$ cat src/rtl/psum_accum_ctrl.sv
// Partial-sum accumulate controller: two-stage read-modify-write into a PSUM row
// memory with same-address forwarding, followed by an optional in-order drain through a 2-entry FIFO.
module psum_accum_ctrl #(
  parameter int ADDR_PSUM = 12,
  parameter int PSUM_BW   = 32
) (
  input  logic                 clk,
  input  logic                 reset,
  input  logic                 start,
  input  logic                 first_pass,
  input  logic                 pass_last,
  input  logic [ADDR_PSUM:0]   drain_len,
  input  logic                 pass_end,
  input  logic                 in_valid,
  input  logic [ADDR_PSUM-1:0] in_addr,
  input  logic [PSUM_BW-1:0]   in_data,
  output logic                 mem_ena,
  output logic                 mem_wea,
  output logic [ADDR_PSUM-1:0] mem_addra,
  output logic [PSUM_BW-1:0]   mem_dina,
  output logic                 mem_enb,
  output logic [ADDR_PSUM-1:0] mem_addrb,
  input  logic [PSUM_BW-1:0]   mem_doutb,
  output logic                 out_valid,
  input  logic                 out_ready,
  output logic [PSUM_BW-1:0]   out_data,
  output logic                 out_last,
  output logic                 busy,
  output logic                 done
);

  typedef enum logic [2:0] {IDLE, ACCUM, FLUSH, DRAIN, DONE} state_t;

  state_t               r_state, w_next;
  logic                 r_first_pass, r_pass_last;
  logic [ADDR_PSUM:0]   r_drain_len;

  logic                 r_s1_valid, r_fwd;
  logic [ADDR_PSUM-1:0] r_s1_addr;
  logic [PSUM_BW-1:0]   r_s1_data, r_fwd_data;

  logic [ADDR_PSUM:0]   r_rd_addr;
  logic                 r_inflight, r_inf_last;
  logic [PSUM_BW-1:0]   r_fifo_data [2];
  logic                 r_fifo_last [2];
  logic                 r_wr_ptr, r_rd_ptr;
  logic [1:0]           r_count;

  logic                 w_accum, w_drain, w_busy, w_done;
  logic                 w_s0_fire, w_rd_issue, w_fifo_valid, w_pop, w_head_last;
  logic [2:0]           w_occ;
  logic [ADDR_PSUM:0]   w_rd_next;
  logic [PSUM_BW-1:0]   w_operand, w_sum, w_head_data;

  // NOTE: every always_comb output gets a default first so no path can infer a latch.
  always_comb begin
    w_next  = r_state;
    w_accum = 1'b0;
    w_drain = 1'b0;
    w_busy  = 1'b1;
    w_done  = 1'b0;
    case (r_state)
      IDLE: begin
        w_busy = 1'b0;
        if (start) w_next = ACCUM;
      end
      ACCUM: begin
        w_accum = 1'b1;
        if (pass_end) w_next = FLUSH;
      end
      FLUSH: begin
        if (!r_s1_valid)
          w_next = (r_pass_last && (r_drain_len != '0)) ? DRAIN : DONE;
      end
      DRAIN: begin
        w_drain = 1'b1;
        if (w_pop && w_head_last) w_next = DONE;
      end
      DONE: begin
        w_done = 1'b1;
        w_next = IDLE;
      end
      default: w_next = IDLE;
    endcase
  end

  // Accumulate datapath: S0 issues the read, S1 adds and writes back.
  assign w_s0_fire = w_accum && in_valid;
  assign w_operand = r_first_pass ? '0 : (r_fwd ? r_fwd_data : mem_doutb);
  assign w_sum     = w_operand + r_s1_data;

  // Drain datapath: reads are throttled so FIFO entries plus in-flight reads never exceed two.
  assign w_fifo_valid = w_drain && (r_count != 2'd0);
  assign w_pop        = w_fifo_valid && out_ready;
  assign w_head_data  = r_fifo_data[r_rd_ptr];
  assign w_head_last  = r_fifo_last[r_rd_ptr];
  assign w_occ        = {1'b0, r_count} + {2'b00, r_inflight} - {2'b00, w_pop};
  assign w_rd_issue   = w_drain && (r_rd_addr < r_drain_len) && (w_occ < 3'd2);
  assign w_rd_next    = r_rd_addr + {{ADDR_PSUM{1'b0}}, 1'b1};

  // Outputs are forced low while reset is asserted, independent of register state.
  assign mem_enb   = !reset && (w_s0_fire || w_rd_issue);
  assign mem_addrb = !mem_enb ? '0 : (w_s0_fire ? in_addr : r_rd_addr[ADDR_PSUM-1:0]);
  assign mem_ena   = !reset && r_s1_valid;
  assign mem_wea   = mem_ena;
  assign mem_addra = mem_ena ? r_s1_addr : '0;
  assign mem_dina  = mem_ena ? w_sum : '0;
  assign out_valid = !reset && w_fifo_valid;
  assign out_data  = out_valid ? w_head_data : '0;
  assign out_last  = out_valid && w_head_last;
  assign busy      = !reset && w_busy;
  assign done      = !reset && w_done;

  // NOTE: sequential state uses non-blocking assignments so every register samples pre-edge values.
  always_ff @(posedge clk) begin
    if (reset) begin
      r_state      <= IDLE;
      r_first_pass <= 1'b0;
      r_pass_last  <= 1'b0;
      r_drain_len  <= '0;
      r_s1_valid   <= 1'b0;
      r_fwd        <= 1'b0;
      r_rd_addr    <= '0;
      r_inflight   <= 1'b0;
      r_wr_ptr     <= 1'b0;
      r_rd_ptr     <= 1'b0;
      r_count      <= 2'd0;
    end else begin
      r_state    <= w_next;
      r_s1_valid <= w_s0_fire;
      r_fwd      <= w_s0_fire && r_s1_valid && (in_addr == r_s1_addr);
      if (r_state == IDLE && start) begin
        r_first_pass <= first_pass;
        r_pass_last  <= pass_last;
        r_drain_len  <= drain_len;
        r_rd_addr    <= '0;
      end else if (w_rd_issue) begin
        r_rd_addr <= w_rd_next;
      end
      r_inflight <= w_rd_issue;
      r_wr_ptr   <= r_wr_ptr ^ r_inflight;
      r_rd_ptr   <= r_rd_ptr ^ w_pop;
      r_count    <= r_count + {1'b0, r_inflight} - {1'b0, w_pop};
    end
  end

  // NOTE: payload registers and FIFO storage are left unreset; their valid/count qualifiers are reset.
  always_ff @(posedge clk) begin
    r_s1_addr  <= in_addr;
    r_s1_data  <= in_data;
    r_fwd_data <= w_sum;
    if (w_rd_issue) r_inf_last <= (w_rd_next == r_drain_len);
    if (r_inflight) begin
      r_fifo_data[r_wr_ptr] <= mem_doutb;
      r_fifo_last[r_wr_ptr] <= r_inf_last;
    end
  end

endmodule

$ cat config.mk
export PLATFORM = ihp-sg13g2
export DESIGN_NAME = psum_accum_ctrl
export DESIGN_NICKNAME = d
export VERILOG_FILES = /design/src/rtl/psum_accum_ctrl.sv
export SDC_FILE = /design/constraint.sdc
export NUM_CORES = 1
export LEC_CHECK = 0
export BUFFER_PORTS_ARGS = -buffer_cell sg13g2_buf_4
export CAP_MARGIN = 20
export CORE_MARGIN = 24
export CORE_UTILIZATION = 35
export CTS_CLUSTER_SIZE = 6
export DETAILED_ROUTE_END_ITERATION = 10
export PLACE_DENSITY = 0.67
export REMOVE_ABC_BUFFERS = 1
export SKIP_CTS_REPAIR_TIMING = 1
export SYNTH_ARGS = -nofsm -noshare
export SYNTH_HDL_FRONTEND = slang
export SYNTH_SLANG_ARGS = --single-unit
$ cat constraint.sdc
create_clock -name clk -period 1.9 [get_ports clk]
set_input_delay 0.095 -clock clk [delete_from_list [all_inputs] [get_ports clk]]
set_output_delay 0.095 -clock clk [all_outputs]
set_load 0.005 [all_outputs]
==> impl_metrics.yaml, run 1 <==
logic_synthesis:
  ys_types: 37
  muxShareOfSynthArea: 0.0862
  syn_area_per_cell_um2: 16.2
  synth_comb_area_leader: "simple AND/OR/NAND/NOR gates"
  ys_seq_elements: 181
  synth_compound_area_frac: 0.113
  ys.flop_type: "dfrbpq_1"
  yosys.area_share.simple: 0.222
  synthXorXnorAreaFrac: 0.0663
  synthCells: 1199
  syn_area_um2: 19500
  synth_warnings: 1
  seq_area_frac_synth: 0.455
setup_path:
  cpMaxStageDelayCell: "dfrbpq_2"
  crit_buf_inv: 7
  cp.depth: 18
  path_class: "reg2out"
  crit_required_ns: 1.80
  cpPeakStageDelay_ns: 0.21
  arrival_ns: 2.57
  worstPathCellList: "buf_8 -> mux2_1 -> buf_2 -> nand2_2 -> nand3_1 -> a21oi_1 -> a221oi_1 -> buf_2 -> o21ai_1 -> nand4_1 -> buf_2 -> buf_1 -> a21oi_1 -> nor3_2 -> buf_1 -> or4_1 -> o21ai_1 -> buf_4"
  reg2regPathDepth: 18
  start_kind: "flip-flop"
  critical_path.startpoint: "r_fwd$_SDFF_PP0_"
  path_max_fanout: 8
  crit_top_cell: "buf_2"
  cpLargestDelayFamily: "buffers and inverters"
  cp-end-kind: "primary output"
  rr_startpoint: "r_fwd$_SDFF_PP0_"
layout:
  final_cell_mix: "253 x buf_1, 186 x buf_4, 181 x tiehi, 177 x dfrbpq_1"
  design_area_um2: 28400
  fin_nets: 2006
  final_common_cell: "buf_1"
  drive_gt1_frac: 0.179
  fin_cells: 1918
  areaGrowthSynthToFinish_pct: 45.9
  final_core_utilization: 0.523
  antenna_cells: 0
placement:
  dpl.cell_count: 1739
  place_hpwl_mm: 39.0
  place_congestion: 0.568
  placed_area_um2: 24700
  port_buffers: 191
timing:
  worst_pin_slew_ns: 0.364
  max_slew_margin: 0.855
  finClkSkew_ns: 0.0183
  rsz0062_at_grt: "yes"
  max_freq_mhz: 375
  finalHoldViolCount: 1
  post-route-period-util: 1.40
  timing.hold.ws_ns: -0.00321
  drv_slew: 0
  setup_ws_ns: -0.767
  setup_viol: 52
  min_period_ns: 2.67
  drv_fanout: 1
clocking:
  clkTransAtPathRegs_ns: 0.03
  cts_inserted_buffers: 49
  cts_tree: "done"
  insertion_delay_ns: 0.38
  clkSinkCount: 181
  cts-root-buf: "buf_8"
  htree_levels: 5
  clockBufferDepth: 3
floorplanning:
  tap_cells: 0
  dieArea_um2: 80600
  coreArea_um2: 54300
  die_h_um: 284
  die_x_um: 284
  num_rows: 61
  pin_count: 192
  start_util: 0.358
power:
  power_density_nw_per_um2: 424
  p_leak_nw: 1840
  ir_drop_mv: 20.1
detailed_routing:
  viasPerCell: 5.36
  top_layer: "Metal4"
  dr_wl_metal3_mm: 21.2
  wl_mm: 49.6
  wl_metal4_mm: 1.48
  dr.pass1.iters: 5
  drt_iter0_markers: 482
  dr_total_vias: 10300
  wl_metal2_mm: 26.9
  drcViolationCount: 0
  routedWlPerCell_um: 25.8
  ant_nets: 0
min_path:
  hp-class: "in2reg"
  min-delay-start: "first_pass"
  hold_depth: 3
global_routing:
  overflow: 0
  grt_pass1_wl_mm: 70.8
  gr-usage-all-layers: 0.0764
  antenna_found_initial: 0
  grt_max_degree: 17
  grt_pass1_vias: 9963
run:
  maxCapViolations: 0
status:
  violations: "negative hold slack, max-fanout violations, negative setup slack"
  status: "finished, violations left"
[flip-flops by register name, summed over array words and instances, names as in the netlist, 2 cells and up]
signal       cells
r_fifo_data     64
r_fwd_data      32
r_s1_data       32
r_drain_len     13
r_rd_addr       13
r_s1_addr       12
r_state          3
r_count          2
r_fifo_last      2
[cells in the mapped netlist (30+ instances only)]
cell,count,area share
o21ai_1,50,0.023
a21oi_1,96,0.045
nand2b_1,33,0.015
nor2b_1,52,0.024
nand2_1,93,0.035
nand3_1,30,0.014
dfrbpq_1,181,0.46
a21o_1,36,0.023
and2_1,89,0.041
inv_1,39,0.011
mux2_1,87,0.081
xnor2_1,56,0.042
buf_1,65,0.024
nor2_1,83,0.031
xor2_1,33,0.025
[worst reg2reg max path: stages (launching register included)]
cell,delay [ns]
dfrbpq_2,0.21
buf_8,0.09
mux2_1,0.18
buf_2,0.09
nand2_2,0.03
nand3_1,0.09
a21oi_1,0.15
a221oi_1,0.10
buf_2,0.12
o21ai_1,0.11
nand4_1,0.12
buf_2,0.11
buf_1,0.10
a21oi_1,0.12
nor3_2,0.08
buf_1,0.08
nor2_1,0.08
buf_1,0.09
xor2_1,0.09
[report_power, final]
part           switching (mW)  total (mW)  internal (mW)
Clock                    1.29        3.81           2.52
Sequential              0.224        6.20           5.97
Combinational           0.918        2.03           1.11
[cells by family after synthesis]
group           after synthesis
xor+xnor                     89
flops                       181
compound gates              215
buf+inv                     133
other cells                   1
simple gates                488
mux                          92
[area by class of cell]
type                    instances  area (um^2)
clock buffers                  49         1500
multi-input cells             884         9730
inverters                      40          221
tie cells                     181         1310
clock inverters                11         59.9
flip-flops and latches        181         8870
repair buffers                572         6720
fillers                      3021        25900
[through the flow]
stage / power, mW / setup slack (ns) / setup TNS [ns]
after floorplan: 7.31 / -0.532 / -13.91
after global placement: 7.96 / -0.342 / -5.65
after detailed placement: 8.01 / -0.421 / -8.04
after CTS: 11.8 / -0.889 / -24.80
after global routing: 12.5 / -0.944 / -29.58
final: 12.0 / -0.767 / -21.09
[routing by layer]
metal / GRT usage / vias to the layer above
Metal2: 0.187 / 4585
Metal5: 0 / -
Metal1: - / 5462
Metal3: 0.122 / 227
Metal4: 0.00265 / 0
[worst paths after layout]
check	end	slack (ns)
worst min-delay path	r_first_pass$_SDFFE_PP0P_	-0.003
worst min register to register	r_fifo_data[0][20]$_DFFE_PP_	0.31
worst max-delay path	mem_dina[21]	-0.77
worst max register to register	r_fwd_data[21]$_DFF_P_	-0.31
Note: power is estimated with default switching activity, not from simulation.
==> inputs of run 2 (changes only) <==
Settings changed: SKIP_CTS_REPAIR_TIMING 1 to default.
==> impl_metrics.yaml, run 2 (synthesis gave the netlist of run 1 again) <==
detailed_routing:
  drcViolationCount: 0
  wl_mm: 50.6
  routedWlPerCell_um: 25.9
  dr_wl_metal3_mm: 21.4
  drt_iter0_markers: 466
  wl_metal4_mm: 1.57
  ant_nets: 0
  viasPerCell: 5.33
  dr_total_vias: 10400
  dr.pass1.iters: 5
  wl_metal2_mm: 27.6
placement:
  port_buffers: 191
  dpl.cell_count: 1739
  place_hpwl_mm: 39.0
  place_congestion: 0.568
floorplanning:
  pin_count: 192
  tap_cells: 0
  coreArea_um2: 54300
  die_h_um: 284
  die_x_um: 284
  start_util: 0.358
  num_rows: 61
  dieArea_um2: 80600
layout:
  fin_nets: 2040
  final_common_cell: "buf_1"
  regMostFlops: "r_fifo_data"
  fin_cells: 1952
  reg_top3: "r_fifo_data: 64 flops, r_fwd_data: 32 flops, r_s1_data: 32 flops"
  antenna_cells: 0
  final_cell_mix: "275 x buf_1, 182 x buf_4, 181 x tiehi, 177 x dfrbpq_1, 89 x dlygate4sd3_1"
  drive_gt1_frac: 0.185
  largest_reg_flops: 64
  fill_cells: 3008
  areaGrowthSynthToFinish_pct: 47.6
power:
  p_leak_nw: 1830
  ir_drop_mv: 20.4
  power_density_nw_per_um2: 422
setup_path:
  worstPathCellList: "buf_8 -> mux2_1 -> buf_2 -> nand2_2 -> nand3_1 -> buf_1 -> a21o_1 -> o21ai_1 -> a21oi_2 -> a221oi_1 -> o21ai_1 -> a22oi_1 -> xor2_1 -> and2_2 -> buf_8"
  path_max_fanout: 7
  start_kind: "flip-flop"
  crit_required_ns: 1.80
  cp-end-kind: "primary output"
  cpLargestDelayFamily: "compound AO/OA/AOI/OAI gates"
  cpMaxStageDelayCell: "a221oi_1"
  cp.depth: 15
  arrival_ns: 2.61
  crit_buf_inv: 4
  reg2regPathDepth: 24
  path_class: "reg2out"
  cpPeakStageDelay_ns: 0.22
global_routing:
  grt_max_degree: 17
  overflow: 0
  grt_pass1_wl_mm: 75.5
  grt_pass1_vias: 10700
  gr-usage-all-layers: 0.0810
  antenna_found_initial: 0
timing:
  finClkSkew_ns: 0.0154
  drv_fanout: 1
  min_period_ns: 2.71
  setup_ws_ns: -0.806
  finalHoldViolCount: 1
  worst_pin_slew_ns: 0.362
  max_slew_margin: 0.856
  setup_viol: 60
  rsz0062_at_grt: "yes"
  drv_slew: 0
  max_freq_mhz: 370
  timing.hold.ws_ns: -0.00489
  post-route-period-util: 1.42
status:
  violations: "negative hold slack, max-fanout violations, negative setup slack"
  status: "finished, violations left"
clocking:
  clockBufferDepth: 3
  cts_inserted_buffers: 49
  insertion_delay_ns: 0.38
  clkTransAtPathRegs_ns: 0.03
  clkSinkCount: 181
  cts-root-buf: "buf_8"
  cts_tree: "done"
  htree_levels: 5
run:
  maxCapViolations: 0
min_path:
  hold_depth: 3
  hp-class: "in2reg"
## run 2: cell types whose count changed in the layout (fill, tap and decap cells not counted), moves of 3 or more
cell	change
buf_1	+22
buf_2	+10
buf_4	-4
buf_8	+7
nand2_1	-3
nand2_2	+3
## run 2: worst register-to-register path: cells and delay by family, from the launching register on
kind	cells	stage delay (ns)
buffers and inverters	14	0.97
and+or+nand+nor	4	0.41
AOI/OAI and AO/OA	4	0.34
DFF	1	0.20
muxes	1	0.17
xor gates and xnor gates	1	0.10
## run 2: path summary, 6_finish.rpt
check | start | endpoint | slack (ns)
worst max-delay path | r_fwd$_SDFF_PP0_ | mem_dina[30] | -0.81
worst min-delay path | first_pass | r_first_pass$_SDFFE_PP0P_ | -0.005
worst max register to register | r_fwd$_SDFF_PP0_ | r_fwd_data[8]$_DFF_P_ | -0.40
worst min register to register | r_fifo_data[0][21]$_DFFE_PP_ | r_fifo_data[0][21]$_DFFE_PP_ | 0.31
## run 2: report_power, final
group / total, mW / internal (mW) / switching, mW
clock network: 3.80 / 2.52 / 1.28
registers: 6.19 / 5.97 / 0.223
logic: 2.13 / 1.18 / 0.952
## run 2: metal layers
layer / up-vias / part of all wire / track usage
Metal5: - / 0 / 0
Metal4: 0 / 0.031 / 0.00291
Metal3: 212 / 0.42 / 0.127
Metal2: 4670 / 0.55 / 0.202
Metal1: 5523 / - / -
## run 2: stage by stage
step | area, um^2 | util | power [mW] | TNS (ns) | setup slack (ns)
6_report | 28800 | 0.529 | 12.1 | -23.11 | -0.806
3_3_place_gp | 24700 | 0.455 | 7.96 | -5.65 | -0.342
2_1_floorplan | 19900 | - | 7.31 | -13.91 | -0.532
5_1_grt | 28800 | 0.529 | 12.6 | -34.71 | -1.03
4_1_cts | 28300 | 0.521 | 12.0 | -21.14 | -0.774
3_5_place_dp | 24700 | 0.455 | 8.01 | -8.04 | -0.421
## run 2: final cells by class
cell class              count  area (um^2)  share of cell area
tie cells                 181         1310              0.0457
repair buffers            606         7030               0.244
multi-input cells         884         9760               0.339
flip-flops and latches    181         8870               0.309
clock buffers              49         1500              0.0523
inverters                  40          221             0.00770
clock inverters            11         59.9             0.00208
## run 2: what timing repair did
action / CTS / global route
hold buffers: 88 / 1
endpoints found under the hold margin: 116 / 1
resized for setup: 59 / 48
setup buffers: 61 / 32
setup endpoints to repair: 61 / 105
pin swaps: 54 / 54
